[config.mk]
export PLATFORM = asap7
export DESIGN_NAME = dbg_bus_sequencer_flat
export DESIGN_NICKNAME = d
export VERILOG_FILES = /design/src/rtl/dbg_pkg.sv /design/src/rtl/dbg_bus_sequencer_if.sv /design/src/rtl/dbg_settle_timer.sv /design/src/rtl/dbg_bus_sequencer.sv /design/src/flat_wrapper.sv
export SDC_FILE = /design/constraint.sdc
export NUM_CORES = 1
export LEC_CHECK = 0
export BUFFER_PORTS_ARGS = -buffer_cell BUFx2_ASAP7_75t_R
export CORE_MARGIN = 2
export CORE_UTILIZATION = 40
export CORNER = BC
export DETAILED_ROUTE_END_ITERATION = 6
export GPL_ROUTABILITY_DRIVEN = 0
export PLACE_DENSITY_LB_ADDON = 0.3
export SYNTH_ARGS = -nofsm -noshare
export SYNTH_HDL_FRONTEND = slang
export SYNTH_SLANG_ARGS = --single-unit
[constraint.sdc]
# times in ps, capacitances in fF
create_clock -name clk -period 210 [get_ports clk]
set_input_delay 10.5 -clock clk [delete_from_list [all_inputs] [get_ports clk]]
set_output_delay 10.5 -clock clk [all_outputs]
set_load 2 [all_outputs]
[src/rtl/dbg_pkg.sv]
// Shared types and defaults for the debug bus sequencer: request opcodes, FSM states and
// default control words.
package dbg_pkg;

  typedef enum logic [1:0] {
    OP_READ   = 2'b00,
    OP_WRITE  = 2'b01,
    OP_OPCODE = 2'b10,
    OP_RSVD   = 2'b11
  } dbg_op_e;

  typedef enum logic [2:0] {
    StIdle,
    StSetup,
    StSettle,
    StClkHi,
    StClkLo,
    StIclkHi,
    StIclkLo,
    StResp
  } dbg_state_e;

  localparam logic [31:0] CwMemReadDefault  = 32'h0000_0000;
  localparam logic [31:0] CwMemWriteDefault = 32'h0000_0000;
  localparam logic [31:0] CwIrFetchDefault  = 32'h0000_0000;

  // Wide enough for settle periods of 1..15 cycles.
  localparam int unsigned SettleWidth = 4;

endpackage

[src/rtl/dbg_bus_sequencer_if.sv]
// Host request/response handshake plus CPU bus, control word and clock pulse signals of the
// debug bus sequencer. The sequencer uses the slave modport, the host side the master modport.
interface dbg_bus_sequencer_if;
  import dbg_pkg::*;

  logic        dbg_en;
  logic        ctrlen;
  logic        req_valid;
  logic        req_ready;
  logic [1:0]  req_op;
  logic [15:0] req_addr;
  logic [7:0]  req_data;
  logic        rsp_valid;
  logic        rsp_ready;
  logic [7:0]  rsp_data;
  logic        rsp_err;
  logic [7:0]  bus_in;
  logic [7:0]  ir_in;
  logic [15:0] addr_out;
  logic        addr_oe;
  logic [7:0]  data_out;
  logic        data_oe;
  logic [31:0] cw_out;
  logic        clk_pulse;
  logic        iclk_pulse;

  modport slave (
    input  dbg_en, req_valid, req_op, req_addr, req_data, rsp_ready, bus_in, ir_in,
    output ctrlen, req_ready, rsp_valid, rsp_data, rsp_err, addr_out, addr_oe, data_out,
           data_oe, cw_out, clk_pulse, iclk_pulse
  );

  modport master (
    output dbg_en, req_valid, req_op, req_addr, req_data, rsp_ready, bus_in, ir_in,
    input  ctrlen, req_ready, rsp_valid, rsp_data, rsp_err, addr_out, addr_oe, data_out,
           data_oe, cw_out, clk_pulse, iclk_pulse
  );

endinterface

[src/rtl/dbg_settle_timer.sv]
// Loadable down-counter; done is high on the last cycle of a loaded settle period.
module dbg_settle_timer
  import dbg_pkg::*;
#(
  parameter int unsigned Width = SettleWidth
) (
  input  logic             clk,
  input  logic             rst_n,
  input  logic             load,
  input  logic [Width-1:0] load_value,
  output logic             done
);

  logic [Width-1:0] count_q, count_d;

  always_comb begin
    count_d = count_q;
    if (load) begin
      count_d = load_value;
    end else if (count_q != '0) begin
      count_d = count_q - 1'b1;
    end
  end

  always_ff @(posedge clk or negedge rst_n) begin
    if (!rst_n) begin
      count_q <= '0;
    end else begin
      count_q <= count_d;
    end
  end

  assign done = (count_q == Width'(1));

endmodule

[src/rtl/dbg_bus_sequencer.sv]
// Turns single debug requests (read, write, opcode fetch) into timed address/data/control-word
// drives and clk/iclk pulses. Optional write read-back check: define WRITE_VERIFY_EN.
module dbg_bus_sequencer
  import dbg_pkg::*;
#(
  parameter logic [31:0] CW_MEM_READ   = CwMemReadDefault,
  parameter logic [31:0] CW_MEM_WRITE  = CwMemWriteDefault,
  parameter logic [31:0] CW_IR_FETCH   = CwIrFetchDefault,
  parameter int unsigned SETTLE_CYCLES = 2
) (
  input logic               clk,
  input logic               rst_n,
  dbg_bus_sequencer_if.slave bus
);

  localparam logic [SettleWidth-1:0] SettleLoad = SettleWidth'(SETTLE_CYCLES);

  dbg_state_e  state_q, state_d;
  dbg_op_e     op_q, op_d;
  logic [15:0] addr_q, addr_d;
  logic [7:0]  data_q, data_d;
  logic [7:0]  rsp_data_q, rsp_data_d;
  logic        rsp_err_q, rsp_err_d;
  logic        ctrlen_q, ctrlen_d;
  logic        req_ready, accept;
  logic        timer_load, timer_done;
`ifdef WRITE_VERIFY_EN
  logic        verify_q, verify_d;
`endif

  assign req_ready = ctrlen_q && (state_q == StIdle);
  assign accept    = bus.req_valid && req_ready;

  dbg_settle_timer #(
    .Width(SettleWidth)
  ) u_settle_timer (
    .clk       (clk),
    .rst_n     (rst_n),
    .load      (timer_load),
    .load_value(SettleLoad),
    .done      (timer_done)
  );

  always_comb begin
    state_d    = state_q;
    timer_load = 1'b0;
    unique case (state_q)
      StIdle: begin
        if (accept) state_d = StSetup;
      end
      StSetup: begin
        if (op_q == OP_RSVD) begin
          state_d = StResp;
        end else begin
          state_d    = StSettle;
          timer_load = 1'b1;
        end
      end
      StSettle: begin
        if (timer_done) begin
          if (op_q == OP_READ) begin
            state_d = StResp;
`ifdef WRITE_VERIFY_EN
          end else if (verify_q) begin
            state_d = StResp;
`endif
          end else begin
            state_d = StClkHi;
          end
        end
      end
      StClkHi: state_d = StClkLo;
      StClkLo: begin
        if (op_q == OP_OPCODE) begin
          state_d = StIclkHi;
        end else begin
`ifdef WRITE_VERIFY_EN
          // Second settle period reads the written location back.
          state_d    = StSettle;
          timer_load = 1'b1;
`else
          state_d = StResp;
`endif
        end
      end
      StIclkHi: state_d = StIclkLo;
      StIclkLo: state_d = StResp;
      StResp: begin
        if (bus.rsp_ready) state_d = StIdle;
      end
      default: state_d = StIdle;
    endcase
  end

  // Control stays engaged until the FSM is heading back to idle, so a dropped dbg_en never
  // cuts a sequence short.
  assign ctrlen_d = bus.dbg_en || (state_d != StIdle);

  always_comb begin
    op_d       = op_q;
    addr_d     = addr_q;
    data_d     = data_q;
    rsp_data_d = rsp_data_q;
    rsp_err_d  = rsp_err_q;
    if (accept) begin
      op_d       = dbg_op_e'(bus.req_op);
      addr_d     = bus.req_addr;
      data_d     = bus.req_data;
      rsp_data_d = '0;
      rsp_err_d  = 1'b0;
    end else begin
      if (state_q == StSetup && op_q == OP_RSVD) begin
        rsp_err_d = 1'b1;
      end
      if (state_q == StSettle && timer_done && op_q == OP_READ) begin
        rsp_data_d = bus.bus_in;
      end
      if (state_q == StIclkLo) begin
        rsp_data_d = bus.ir_in;
      end
`ifdef WRITE_VERIFY_EN
      if (state_q == StSettle && timer_done && verify_q && bus.bus_in != data_q) begin
        rsp_err_d  = 1'b1;
        rsp_data_d = bus.bus_in;
      end
`endif
    end
  end

`ifdef WRITE_VERIFY_EN
  always_comb begin
    verify_d = verify_q;
    if (accept) begin
      verify_d = 1'b0;
    end else if (state_q == StClkLo && op_q == OP_WRITE) begin
      verify_d = 1'b1;
    end
  end

  always_ff @(posedge clk or negedge rst_n) begin
    if (!rst_n) begin
      verify_q <= 1'b0;
    end else begin
      verify_q <= verify_d;
    end
  end
`endif

  always_ff @(posedge clk or negedge rst_n) begin
    if (!rst_n) begin
      state_q    <= StIdle;
      op_q       <= OP_READ;
      addr_q     <= '0;
      data_q     <= '0;
      rsp_data_q <= '0;
      rsp_err_q  <= 1'b0;
      ctrlen_q   <= 1'b0;
    end else begin
      state_q    <= state_d;
      op_q       <= op_d;
      addr_q     <= addr_d;
      data_q     <= data_d;
      rsp_data_q <= rsp_data_d;
      rsp_err_q  <= rsp_err_d;
      ctrlen_q   <= ctrlen_d;
    end
  end

  logic [15:0] addr_out;
  logic        addr_oe;
  logic [7:0]  data_out;
  logic        data_oe;
  logic [31:0] cw_out;

  always_comb begin
    addr_out = '0;
    addr_oe  = 1'b0;
    data_out = '0;
    data_oe  = 1'b0;
    cw_out   = '0;
    if (ctrlen_q && state_q != StIdle && op_q != OP_RSVD) begin
      addr_out = addr_q;
      addr_oe  = 1'b1;
      unique case (op_q)
        OP_READ:   cw_out = CW_MEM_READ;
        OP_WRITE: begin
          cw_out   = CW_MEM_WRITE;
          data_out = data_q;
          data_oe  = 1'b1;
        end
        OP_OPCODE: cw_out = CW_IR_FETCH;
        default:   cw_out = '0;
      endcase
`ifdef WRITE_VERIFY_EN
      if (verify_q) begin
        cw_out   = CW_MEM_READ;
        data_out = '0;
        data_oe  = 1'b0;
      end
`endif
    end
  end

  assign bus.ctrlen     = ctrlen_q;
  assign bus.req_ready  = req_ready;
  assign bus.rsp_valid  = (state_q == StResp);
  assign bus.rsp_data   = rsp_data_q;
  assign bus.rsp_err    = rsp_err_q;
  assign bus.addr_out   = addr_out;
  assign bus.addr_oe    = addr_oe;
  assign bus.data_out   = data_out;
  assign bus.data_oe    = data_oe;
  assign bus.cw_out     = cw_out;
  assign bus.clk_pulse  = (state_q == StClkHi);
  assign bus.iclk_pulse = (state_q == StIclkHi);

endmodule

[src/flat_wrapper.sv]
// flat-port wrapper written by rule: the top's interface ports become plain ports
module dbg_bus_sequencer_flat import dbg_pkg::*;
#(
  parameter logic [31:0] CW_MEM_READ   = CwMemReadDefault,
  parameter logic [31:0] CW_MEM_WRITE  = CwMemWriteDefault,
  parameter logic [31:0] CW_IR_FETCH   = CwIrFetchDefault,
  parameter int unsigned SETTLE_CYCLES = 2
)
  (clk, rst_n, bus_dbg_en, bus_req_valid, bus_req_op, bus_req_addr, bus_req_data, bus_rsp_ready, bus_bus_in, bus_ir_in, bus_ctrlen, bus_req_ready, bus_rsp_valid, bus_rsp_data, bus_rsp_err, bus_addr_out, bus_addr_oe, bus_data_out, bus_data_oe, bus_cw_out, bus_clk_pulse, bus_iclk_pulse);
  dbg_bus_sequencer_if bus_i ();
  input logic clk;
  input logic rst_n;
  input wire logic [$bits(bus_i.dbg_en)-1:0] bus_dbg_en;
  input wire logic [$bits(bus_i.req_valid)-1:0] bus_req_valid;
  input wire logic [$bits(bus_i.req_op)-1:0] bus_req_op;
  input wire logic [$bits(bus_i.req_addr)-1:0] bus_req_addr;
  input wire logic [$bits(bus_i.req_data)-1:0] bus_req_data;
  input wire logic [$bits(bus_i.rsp_ready)-1:0] bus_rsp_ready;
  input wire logic [$bits(bus_i.bus_in)-1:0] bus_bus_in;
  input wire logic [$bits(bus_i.ir_in)-1:0] bus_ir_in;
  output wire logic [$bits(bus_i.ctrlen)-1:0] bus_ctrlen;
  output wire logic [$bits(bus_i.req_ready)-1:0] bus_req_ready;
  output wire logic [$bits(bus_i.rsp_valid)-1:0] bus_rsp_valid;
  output wire logic [$bits(bus_i.rsp_data)-1:0] bus_rsp_data;
  output wire logic [$bits(bus_i.rsp_err)-1:0] bus_rsp_err;
  output wire logic [$bits(bus_i.addr_out)-1:0] bus_addr_out;
  output wire logic [$bits(bus_i.addr_oe)-1:0] bus_addr_oe;
  output wire logic [$bits(bus_i.data_out)-1:0] bus_data_out;
  output wire logic [$bits(bus_i.data_oe)-1:0] bus_data_oe;
  output wire logic [$bits(bus_i.cw_out)-1:0] bus_cw_out;
  output wire logic [$bits(bus_i.clk_pulse)-1:0] bus_clk_pulse;
  output wire logic [$bits(bus_i.iclk_pulse)-1:0] bus_iclk_pulse;
  assign bus_i.dbg_en = bus_dbg_en;
  assign bus_i.req_valid = bus_req_valid;
  assign bus_i.req_op = bus_req_op;
  assign bus_i.req_addr = bus_req_addr;
  assign bus_i.req_data = bus_req_data;
  assign bus_i.rsp_ready = bus_rsp_ready;
  assign bus_i.bus_in = bus_bus_in;
  assign bus_i.ir_in = bus_ir_in;
  assign bus_ctrlen = bus_i.ctrlen;
  assign bus_req_ready = bus_i.req_ready;
  assign bus_rsp_valid = bus_i.rsp_valid;
  assign bus_rsp_data = bus_i.rsp_data;
  assign bus_rsp_err = bus_i.rsp_err;
  assign bus_addr_out = bus_i.addr_out;
  assign bus_addr_oe = bus_i.addr_oe;
  assign bus_data_out = bus_i.data_out;
  assign bus_data_oe = bus_i.data_oe;
  assign bus_cw_out = bus_i.cw_out;
  assign bus_clk_pulse = bus_i.clk_pulse;
  assign bus_iclk_pulse = bus_i.iclk_pulse;
  dbg_bus_sequencer #(.CW_MEM_READ(CW_MEM_READ), .CW_MEM_WRITE(CW_MEM_WRITE), .CW_IR_FETCH(CW_IR_FETCH), .SETTLE_CYCLES(SETTLE_CYCLES)) u_core (.clk(clk), .rst_n(rst_n), .bus(bus_i));
endmodule
==> results.md <==
* Status: finished, final reports clean
* Starting Density at 41.4%
* Average wire per standard cell at 1.74 um
* Gate count after technology mapping at 262
* Die area at 179 um^2
* Fill cells at 497
* CP arrival at 190 ps
* Lkg Pwr at 30.2 nW
* Synth-to-layout area growth at 39.1%
* Post-Place Cell Area at 43.8 um^2
* Crit Path Class: reg -> out
* Req. time, crit path at 200 ps
* CTS tree: done
* Clk buf depth at 2
* DR vias/cell at 5.50
* FP Rows at 34
* Synthesized area per cell at 0.135 um^2
* I/O Buffers at 86
* YS warnings at 1
* Unrepaired setup endpoints after global routing: false
* Slew @ Worst Pin at 151 ps
* Routed via count at 2841
* Die span in y at 13.4 um
* Antenna viol nets, final at 0
* Total Routing Usage GR at 5.94%
* Pin count of the biggest net entering global routing at 46
* CP endpoint kind: primary output
* Clk sinks at 43
* Max Slew Vio Count at 0
* DRC viols at 0
* Final setup vio count at 0
* First-pass GRT wire length at 1400 um
* GRT overflow at 0
* DIE WIDTH at 13.4 um
* Design Area, Final at 49.0 um^2
* Clock-pin transition on the worst setup and hold timing paths at 29 ps
* CTS Root Cell: BUFx2
* Post-synth cell types at 25
* DP Wirelength at 674 um
* Seq cells post-synth at 43
* Rel. slew slack at 52.8%
* Fin. Hold Viols at 0
* Maximum vdd drop at 0.00365 V
* Number of DRC markers in iteration 0 at 78
* Worst r2r src: u_core.u_settle_timer.count_q[1]
* Initial DRT Pass Iterations at 4
* Core ar. at 85.3 um^2
* Final Cycle Share at 95.3%
* Final WL at 898 um
* Nets at 495
* Max Clock Freq at 5000 MHz
* Setup crit start: u_core.state_q[2]
* Final worst path period need at 200 ps
* Max Cap Viol at 0
* CP Launch Type: flip-flop
* Fraction of layout cells with a size suffix above 1 at 45.7%
* Most common cell after layout, fill and taps aside: BUFx2
* # H-tree levels at 2
* Most frequent cells in the layout: BUFx2, NOR2x1, DFFASRHQNx1, TIEHIx1, AO21x1
* CP max FO at 17
* CTS Buf Count at 5
* Worst-Skew Late Latency at 39 ps
* Power Density at 9860 nW/um^2
* Ant diodes at 0
* Clock Skew at 3.31 ps
* Setup TNS at 0 ps
* IO Pins at 119
* Top_reg_cell synth: DFFASRHQNx1
* Sequential cell area fraction in the yosys report at 46.2%
* Ys async rst share at 100%
* Post-synth design cell area at 35.3 um^2
* Vias in the first global route at 2776
* Hold Crit Class: in -> async
per-stage QoR:
stage | setup slack (ps) | instances | hold slack, ps | power [mW] | utilization, %
floorplan | 33.2 | 335 | -6.40 | 0.266 | -
global placement | 27.5 | 450 | 25.4 | 0.279 | 51.3
detailed placement | 25.6 | 450 | 25.6 | 0.279 | 51.3
CTS | 1.79 | 515 | 0.536 | 0.486 | 57.3
global route | 1.08 | 517 | 0.437 | 0.501 | 57.5
finish | 9.88 | 517 | 1.50 | 0.484 | 57.5
what timing repair did:
item	CTS	global route
hold buffers	55	1
resized for setup	1	3
setup buffers	2	0
cloned	0	1
endpoints found under the setup margin	26	26
hold endpoints to repair	69	1
pin swaps	0	1
cells in the mapped netlist, drive strengths merged (2+ instances only):
library cell | n | share of area [%]
OA21 | 7 | 2.0
BUF | 45 | 11
AND3 | 7 | 2.1
AO21 | 34 | 8.4
OR3 | 4 | 0.99
INV | 23 | 2.9
AND2 | 23 | 5.9
OR4 | 5 | 1.4
OA211 | 10 | 3.3
DFFASRHQN | 43 | 46
NAND2 | 5 | 1.4
NOR2 | 49 | 12
AND4 | 2 | 0.58
cell families (layout without fill, tap and decap cells):
family	count (synthesis)	after routing	synth area share [%]
AO/OA/AOI/OAI	52	52	14.4
buffers and inverters	68	181	13.8
flip-flops	43	43	46.2
other	2	75	0.248
AND/OR/NAND/NOR	97	98	25.3
final cells by class:
class / instances / area (um^2) / share of cell area [%]
clock buffer: 7 / 0.773 / 1.58
clock inverter: 1 / 0.0729 / 0.149
inverter: 23 / 1.04 / 2.11
multi-input combinational: 150 / 14.1 / 28.8
sequential: 43 / 16.3 / 33.2
tap: 68 / 1.98 / 4.04
tie: 75 / 3.28 / 6.69
timing repair buffer: 150 / 11.5 / 23.4
sequential cells by signal, summed over array words and instances (netlist names):
| register | flops |
|---|---|
| u_core.bus.rsp_data | 8 |
| u_core.bus.rsp_err | 1 |
| u_core.data_q | 8 |
| u_core.addr_q | 16 |
| u_core.bus.ctrlen | 1 |
| u_core.op_q | 2 |
| u_core.state_q | 3 |
| u_core.u_settle_timer.count_q | 4 |
final timing paths:
check | to | cells after the start | slack [ps]
worst max-delay path | bus_addr_out[13] | 5 | 10
worst min-delay path | u_core.addr_q[11] | 2 | 1
worst max register to register | u_core.bus.rsp_data[2] | 5 | 21
worst min register to register | u_core.bus.rsp_data[6] | 2 | 48
max in group asynchronous | u_core.u_settle_timer.count_q[1] | 2 | 173
min in group clk | u_core.bus.rsp_err | 3 | 3
power breakdown:
group          switching (mW)  internal (mW)
logic                  0.0354         0.0346
clock network          0.0991         0.0886
registers                   0          0.226
routing by layer:
metal  vias to the layer above  routed length [um]  part of all wire [%]  track usage, %
M5                           0                  56                   6.2            2.08
M2                        1461                 324                    36            12.0
M3                         206                 412                    46            11.8
M7                           -                   0                     0               0
M6                           0                   0                     0               0
M4                          67                 104                    12            3.13
M1                        1107                   -                     -               -
critical path: stages, from the launching register on:
cell,delay [ps]
DFFASRHQNx1,49
AND3x4,27
OR3x1,23
BUFx6f,20
NOR2x1,10
BUFx2,16
No activity file was read; power rests on OpenSTA's default activity.
